--- config.mk ---
export PLATFORM = asap7
export DESIGN_NAME = gpio_ctrl
export DESIGN_NICKNAME = d
export VERILOG_FILES = /design/src/rtl/gpio_ctrl.sv
export SDC_FILE = /design/constraint.sdc
export NUM_CORES = 1
export LEC_CHECK = 0
export ABC_AREA = 1
export ABC_CLOCK_PERIOD_IN_PS = 430
export BUFFER_PORTS_ARGS = -buffer_cell BUFx2_ASAP7_75t_R
export CORE_UTILIZATION = 55
export CORNER = BC
export DETAILED_ROUTE_END_ITERATION = 6
export PLACE_DENSITY_LB_ADDON = 0.3
export SETUP_SLACK_MARGIN = 15.0
export SLEW_MARGIN = 40
export SYNTH_ARGS = -nofsm -noshare
export SYNTH_HDL_FRONTEND = slang
export SYNTH_SLANG_ARGS = --single-unit
--- constraint.sdc ---
# times in ps, capacitances in fF
create_clock -name clk -period 430 [get_ports clk]
set_clock_uncertainty 20 [all_clocks]
set_input_delay 21.5 -clock clk [delete_from_list [all_inputs] [get_ports clk]]
set_output_delay 21.5 -clock clk [all_outputs]
set_load 1 [all_outputs]
--- src/rtl/gpio_ctrl.sv ---
// Memory-mapped GPIO block: output/direction registers, synchronised inputs and
// per-pin edge-triggered interrupts with write-one-to-clear pending bits.
module gpio_ctrl #(
  parameter int unsigned WIDTH       = 6,
  parameter int unsigned SYNC_STAGES = 2
) (
  input  logic             clk,
  input  logic             reset,
  input  logic             sel,
  input  logic [3:0]       wen,
  input  logic [5:0]       addr,
  input  logic [31:0]      wdata,
  output logic [31:0]      rdata,
  input  logic [WIDTH-1:0] gpio_in,
  output logic [WIDTH-1:0] gpio_out,
  output logic [WIDTH-1:0] gpio_oe,
  output logic             irq
);

  typedef enum logic [3:0] {
    AddrOut  = 4'h0,
    AddrDir  = 4'h1,
    AddrIn   = 4'h2,
    AddrSet  = 4'h3,
    AddrClr  = 4'h4,
    AddrTgl  = 4'h5,
    AddrIe   = 4'h6,
    AddrEdge = 4'h7,
    AddrPend = 4'h8
  } reg_addr_e;

  localparam int unsigned WarmCycles = SYNC_STAGES + 1;
  localparam int unsigned WarmW      = $clog2(WarmCycles + 1);

  logic [WIDTH-1:0] out_q, out_d;
  logic [WIDTH-1:0] dir_q, dir_d;
  logic [WIDTH-1:0] ie_q, ie_d;
  logic [WIDTH-1:0] edge_sel_q, edge_sel_d;
  logic [WIDTH-1:0] pend_q, pend_d;
  logic [31:0]      rdata_q, rdata_d;
  logic [WIDTH-1:0] sync_q [SYNC_STAGES];
  logic [WIDTH-1:0] prev_q;
  logic [WarmW-1:0] warm_q;

  logic             wr_en, rd_en, warm_done;
  logic [31:0]      byte_mask;
  logic [WIDTH-1:0] wbits, in_sync, rise, fall, pend_set;
  reg_addr_e        reg_sel;
  logic             unused_bits;

  assign wr_en     = sel && (wen != 4'b0000);
  assign rd_en     = sel && (wen == 4'b0000);
  assign reg_sel   = reg_addr_e'(addr[5:2]);
  assign byte_mask = {{8{wen[3]}}, {8{wen[2]}}, {8{wen[1]}}, {8{wen[0]}}};
  // Byte enables and the pin count together bound which bits a write may touch.
  assign wbits     = wdata[WIDTH-1:0] & byte_mask[WIDTH-1:0];

  assign in_sync   = sync_q[SYNC_STAGES-1];
  assign rise      = in_sync & ~prev_q;
  assign fall      = ~in_sync & prev_q;
  assign warm_done = (warm_q == WarmW'(WarmCycles));
  assign pend_set  = ((rise & edge_sel_q) | (fall & ~edge_sel_q)) & ie_q & {WIDTH{warm_done}};

  assign unused_bits = ^{addr[1:0], wdata, byte_mask};

  always_comb begin
    out_d      = out_q;
    dir_d      = dir_q;
    ie_d       = ie_q;
    edge_sel_d = edge_sel_q;
    pend_d     = pend_q;
    if (wr_en) begin
      case (reg_sel)
        AddrOut:  out_d      = (out_q & ~byte_mask[WIDTH-1:0]) | wbits;
        AddrDir:  dir_d      = (dir_q & ~byte_mask[WIDTH-1:0]) | wbits;
        AddrSet:  out_d      = out_q | wbits;
        AddrClr:  out_d      = out_q & ~wbits;
        AddrTgl:  out_d      = out_q ^ wbits;
        AddrIe:   ie_d       = (ie_q & ~byte_mask[WIDTH-1:0]) | wbits;
        AddrEdge: edge_sel_d = (edge_sel_q & ~byte_mask[WIDTH-1:0]) | wbits;
        AddrPend: pend_d     = pend_q & ~wbits;
        default:  ;
      endcase
    end
    // A hardware set lands after the clear so it wins a same-cycle collision.
    pend_d = pend_d | pend_set;
  end

  always_comb begin
    rdata_d = rdata_q;
    if (rd_en) begin
      rdata_d = '0;
      case (reg_sel)
        AddrOut:  rdata_d[WIDTH-1:0] = out_q;
        AddrDir:  rdata_d[WIDTH-1:0] = dir_q;
        AddrIn:   rdata_d[WIDTH-1:0] = in_sync;
        AddrIe:   rdata_d[WIDTH-1:0] = ie_q;
        AddrEdge: rdata_d[WIDTH-1:0] = edge_sel_q;
        AddrPend: rdata_d[WIDTH-1:0] = pend_q;
        default:  ;
      endcase
    end
  end

  always_ff @(posedge clk) begin
    if (reset) begin
      out_q      <= '0;
      dir_q      <= '0;
      ie_q       <= '0;
      edge_sel_q <= '0;
      pend_q     <= '0;
      rdata_q    <= '0;
      prev_q     <= '0;
      warm_q     <= '0;
      for (int i = 0; i < SYNC_STAGES; i++) sync_q[i] <= '0;
    end else begin
      out_q      <= out_d;
      dir_q      <= dir_d;
      ie_q       <= ie_d;
      edge_sel_q <= edge_sel_d;
      pend_q     <= pend_d;
      rdata_q    <= rdata_d;
      prev_q     <= in_sync;
      if (!warm_done) warm_q <= warm_q + 1'b1;
      sync_q[0] <= gpio_in;
      for (int i = 1; i < SYNC_STAGES; i++) sync_q[i] <= sync_q[i-1];
    end
  end

  assign rdata    = rdata_q;
  assign gpio_out = out_q;
  assign gpio_oe  = dir_q;
  assign irq      = |(pend_q & ie_q);

endmodule
==> reports/qor.yml, run 1 <==
overflow: 0
max_stage_delay_ps: 54
critPathTopFamily: "simple AND/OR/NAND/NOR gates"
setup_slack_ps: 219.9
drtPass1Iterations: 3
cap_violations: 0
ys.flop_type: "DFFHQNx1"
timing.final.crit_share: 0.4886
numCtsBuffers: 5
fmax_mhz: 4759
power.leakage_uw: 0.03012
worstSkewPairLatency_ps: 46
cts_tree: "built"
cts_root_buffer: "BUFx2"
grt_max_degree: 32
wirelength_um: 912
critPathMaxFanout: 12
grt_pass1_wl_um: 1501
hold_class: "input port to flop"
arrival_ps: 222
finalMaxSlewViolations: 0
ir_worst_vdd_mv: 2.134
crit_start: "wen[0]"
post_synth.cell_area_avg_um2: 0.1285
yosysTopAreaCellShare: 0.3399
grt_pass1_vias: 3242
drive_gt1_frac: 0.3085
rsz0062_at_grt: "no"
wl_m4_um: 80
initial_utilization: 0.5634
rows: 34
path_class: "input port to flop"
yosysWarnings: 1
diodes: 0
holdCritStartpoint: "addr[4]"
cts_setup_buffers: 0
synth_area_um2: 48.04
yosysMostFrequentCell: "DFFHQNx1"
htree_levels: 2
cp_data_required_time_ps: 442
wl_m3_um: 452
critical_path_depth: 7
hold_violations: 0
ys_types: 25
fp.dieArea_um2: 128.7
path_clk_slew_ps: 40
synth_top_cells_by_area: "DFFHQNx1 (34%), AOI21x1 (12%), OAI21x1 (8.5%), NOR2x1 (5.3%), NAND2x1 (5.1%)"
hpwl_um: 660.7
drt_iter0_drc: 47
cp.buffers_inverters: 2
rrSetupSlack_ps: 281
status: "finished, final reports clean"
vias: 3306
crit_chain: "BUFx2 > NOR2x1 > AOI21x1 > NAND3x2 > OAI21x1 > BUFx2 > AOI21x1"
via_per_inst: 6.297
area.growth.synth_to_final_pct: 14.45
gp_congestion: 0.5631
power_per_cell_area_nw_per_um2: 6868
max_slew_margin: 0.5619
io_pins: 96
cts.sinks: 56
rr_worst_depth: 4
fin_crit_ps: 210.1
die_x_um: 11.35
yosys-top-cells-count: "DFFHQNx1 (56), AOI21x1 (51), INVx1 (51)"
setup_viol: 0
netlist_instances: 374
synth-seq-cells: 56
wl_m2_um: 341
final_nets: 507
numPortBuffers: 41
die-height_um: 11.35
antenna_left: 0
endpoint_kind: "flop"
yosysSeqAreaShare: 0.3399
wl_per_cell_um: 1.737
r2r_start: "edge_sel_q[1]"
fill_cells: 455
yosys.area.top_type: "DFFHQNx1"
critPathSlowestCell: "NAND3x2"
tns_ps: 0
clockBufferDepth: 2
crit_path_start_kind: "input port"
worstHoldPathCells: 5
track_usage: 0.09239
core-area_um2: 85.26
drc: 0
pre_cts_ws_ps: 175.9
ys_async_sr_fraction: 0
worstMarginPinSlew_ps: 140.2
registers in the layout, summed over array words and instances, names as in the netlist:
name / count
pend_q: 6
gpio_oe: 6
edge_sel_q: 6
rdata: 6
ie_q: 6
gpio_out: 6
prev_q: 6
warm_q: 2
sync_q: 12
report_power, final:
group          internal [uW]  switching (uW)
registers                201            4.03
logic                   25.3            41.8
clock network           36.9            68.8
kinds of logic after synthesis:
group	Yosys count	share of synthesized area
simple gates	108	0.2464
buf+inv	95	0.1299
other cells	1	0.0009105
flops	56	0.3399
compound gates	114	0.2829
worst register-to-register path, stage delays in order (launching register included):
cell and delay, ps:
DFFHQNx1 53, INVx1 14, OA21x2 19, OR4x1 25, AOI21x1 9
per-stage QoR:
step	cell area (um2)	hold WS [ps]	cells	power (uW)	utilization
after floorplan	49.13	3.653	399	263.6	-
after global placement	50.53	13.23	470	268.8	0.5927
after detailed placement	50.53	13.24	470	269.2	0.5927
after CTS	54.98	2.829	525	378.3	0.6448
after global routing	54.98	3.016	525	386.7	0.6448
final	54.98	3.696	525	377.6	0.6448
final timing paths:
kind / to
setup reg to reg: pend_q[1]
setup / recovery: edge_sel_q[5]
hold / removal: rdata[2]
hold reg to reg: sync_q[0][11]
routing by layer:
| metal | vias to the layer above | part of all wire | track usage |
|---|---|---|---|
| M7 | - | 0 | 0 |
| M6 | 0 | 0 | 0 |
| M5 | 0 | 0.041 | 0.02498 |
| M4 | 41 | 0.088 | 0.03020 |
| M3 | 152 | 0.50 | 0.1922 |
| M2 | 1795 | 0.37 | 0.2014 |
| M1 | 1318 | - | - |
timing repair:
action	in CTS	in global routing
hold buffers	47	0
gates resized for setup	0	0
endpoints found under the hold margin	31	0
area by class of cell:
cell class / instances / area [um2] / share of cell area
clock inverters: 2 / 0.4228 / 0.007690
inverters: 57 / 2.668 / 0.04853
tie cells: 26 / 1.137 / 0.02068
flip-flops and latches: 56 / 16.33 / 0.2970
well taps: 68 / 1.983 / 0.03606
repair buffers: 88 / 6.415 / 0.1167
multi-input cells: 222 / 25.43 / 0.4625
clock buffers: 6 / 0.5978 / 0.01087
layout by cell type (no fill, tap or decap), drive strengths merged:
cell type | netlist | layout
TIELO | 1 | 26
DFFHQN | 56 | 56
OA21 | 8 | 8
AND3 | 6 | 6
AOI211 | 6 | 6
OAI21 | 35 | 35
BUF | 38 | 94
AOI21 | 51 | 51
OAI22 | 8 | 8
NAND3 | 10 | 10
CKINVDC | 0 | 1
INV | 57 | 58
NOR2 | 40 | 40
OR4 | 7 | 7
NAND2 | 33 | 33
AO21 | 6 | 6
AND2 | 12 | 12
No activity file was read; power rests on OpenSTA's default activity.
==> inputs of run 2 (changes only) <==
- ABC_CLOCK_PERIOD_IN_PS: 430 -> 220
- CORE_UTILIZATION: 55 -> 54
- clock period: 430 -> 220 ps (I/O delays scaled with it)
==> run 2 against run 1 <==
  * Worst hold slack lost 2.6 ps
  * Sequential power grew 96%
  * Core utilization grew 2.4 points
  * Sequential share of layout area shrank 1.4 points
  * Cell area grew 4.9%
  * Critical path type is now flop to output port
  * Critical endpoint is now irq
  * Largest cell class unchanged
  * Highest routed layer unchanged
==> reports/qor.yml, run 2 (same netlist as run 1, synthesis figures left out) <==
status: "finished, final reports clean"  # unchanged
regMostFlops: "sync_q"  # unchanged
max_slew_margin: 0.7057  # was 0.5619
cts.sinks: 56  # unchanged
rrSetupSlack_ps: 65  # was 281 ps
wl_m3_um: 478  # was 452 um
setup_viol: 0  # unchanged
hold_end: "ie_q[3]"  # was rdata[2]
numCtsBuffers: 5  # unchanged
initial_utilization: 0.5570  # was 0.5634
placed_cells: 476  # was 470
fp.dieArea_um2: 130.7  # was 128.7 um2
ir_worst_vdd_mv: 3.865  # was 2.134 mV
power.leakage_uw: 0.03205  # was 0.03012 uW
track_usage: 0.08962  # was 0.09239
arrival_ps: 160  # was 222 ps
hold_buffers: 75  # was 47
wirelength_um: 949  # was 912 um
drt_iter0_drc: 55  # was 47
vias: 3440  # was 3306
grt_pass1_wl_um: 1548  # was 1501 um
io_pins: 96  # unchanged
rr_endpoint: "pend_q[1]"  # unchanged
worstHoldPathCells: 6  # was 5
tns_ps: 0  # unchanged
gr-usage-m3: 0.1921  # was 0.1922
worstMarginPinSlew_ps: 94.18  # was 140.2 ps
hpwl_um: 698.2  # was 660.7 um
core-area_um2: 86.26  # was 85.26 um2
antenna_left: 0  # unchanged
gp_congestion: 0.5755  # was 0.5631
holdCritStartpoint: "wdata[3]"  # was addr[4]
placed_cell_area_um2: 51.12  # was 50.53 um2
grtUsagem4: 0.02044  # was 0.03020
overflow: 0  # unchanged
wl_m2_um: 353  # was 341 um
clockBufferDepth: 2  # unchanged
die-height_um: 11.43  # was 11.35 um
fmax_mhz: 5233
wl_m4_um: 81  # was 80 um
hold_slack_ps: 1.133  # was 3.696 ps
path_class: "flop to output port"  # was input port to flop
rows: 34  # unchanged
timing.final.crit_share: 0.8686
largest_reg_flops: 12  # unchanged
drive_gt1_frac: 0.3577  # was 0.3085
area.growth.synth_to_final_pct: 20.06  # was 14.45%
post_cts_resize_count: 0  # unchanged
wl_per_cell_um: 1.695  # was 1.737 um
drc: 0  # unchanged
cts_setup_buffers: 0  # unchanged
grt.busiest_layer: "M2"  # unchanged
cp_data_required_time_ps: 189  # was 442 ps
stdcell_count: 560  # was 525
rr_worst_depth: 4  # unchanged
drtPass1Iterations: 3  # unchanged
fin_crit_ps: 191.1
crit_path_start_kind: "flop"  # was input port
final_nets: 542  # was 507
cts_root_buffer: "BUFx2"  # unchanged
hold_violations: 0  # unchanged
diodes: 0  # unchanged
critPathMaxFanout: 4  # was 12
cap_violations: 0  # unchanged
p_total_uw: 750.2  # was 377.6 uW
grt_max_degree: 31  # was 32
mostFrequentLayoutCells: "BUFx2 (122), DFFHQNx1 (56), INVx1 (51), AOI21x1 (51), OAI21x1 (35)"  # was BUFx2 (93), DFFHQNx1 (56), INVx1 (51), AOI21x1 (51), OAI21x1 (35)
numPortBuffers: 41  # unchanged
crit_start: "ie_q[2]"  # was wen[0]
grt_pass1_vias: 3376  # was 3242
die_x_um: 11.43  # was 11.35 um
rsz0062_at_grt: "no"  # unchanged
htree_levels: 2  # unchanged
finalMaxSlewViolations: 0  # unchanged
worstSkewPairLatency_ps: 46  # about the same
cts_tree: "built"  # unchanged
final_common_cell: "BUFx2"  # unchanged
fin_area_um2: 57.68  # was 54.98 um2
power_per_cell_area_nw_per_um2: 13010  # was 6868 nW/um2
path_clk_slew_ps: 42  # was 40 ps
grtUsagem2: 0.1953  # was 0.2014
endpoint_kind: "output port"  # was flop
hold_class: "input port to flop"  # unchanged
r2r_start: "edge_sel_q[1]"  # unchanged
via_per_inst: 6.143  # was 6.297
[run 2: cell count changes in the layout (fill, tap and decap cells not counted), sizes merged]
cell / delta
BUF: +35
[run 2: cell type report]
type | instances | area, um2
tie | 26 | 1.137
inverter | 57 | 2.668
tap | 68 | 1.983
sequential | 56 | 16.33
clock inverter | 2 | 0.4228
timing repair buffer | 123 | 9.113
fill | 458 | 28.58
multi-input combinational | 222 | 25.43
clock buffer | 6 | 0.5978
[run 2: metrics by stage]
step                worst slack [ps]  utilization
floorplan                      68.99            -
global placement               29.91       0.5926
detailed placement             29.14       0.5926
CTS                            27.33       0.6679
global route                   24.05       0.6687
finish                         28.92       0.6687
[run 2: worst max path at each step]
| stage | endpoint | depth (start not counted) |
|---|---|---|
| after global placement | ie_q[4] | 7 |
| after detailed placement | ie_q[1] | 7 |
| after floorplan | ie_q[0] | 8 |
| after CTS | irq | 3 |
| after global routing | irq | 3 |
| final | irq | 3 |
[run 2: where the power goes]
part           switching (uW)  internal, uW
registers                7.92           393
clock network             136          72.1
logic                    84.8          57.1
[run 2: metal layers]
| layer | share of wire | vias up |
|---|---|---|
| M7 | 0 | - |
| M6 | 0 | 0 |
| M5 | 0.037 | 0 |
| M4 | 0.085 | 40 |
| M3 | 0.50 | 190 |
| M2 | 0.37 | 1822 |
| M1 | - | 1388 |
[run 2: worst max-delay path: stages (launching register included)]
cell      delay, ps
DFFHQNx1         59
OAI22x1          14
OR4x1            27
BUFx2            15
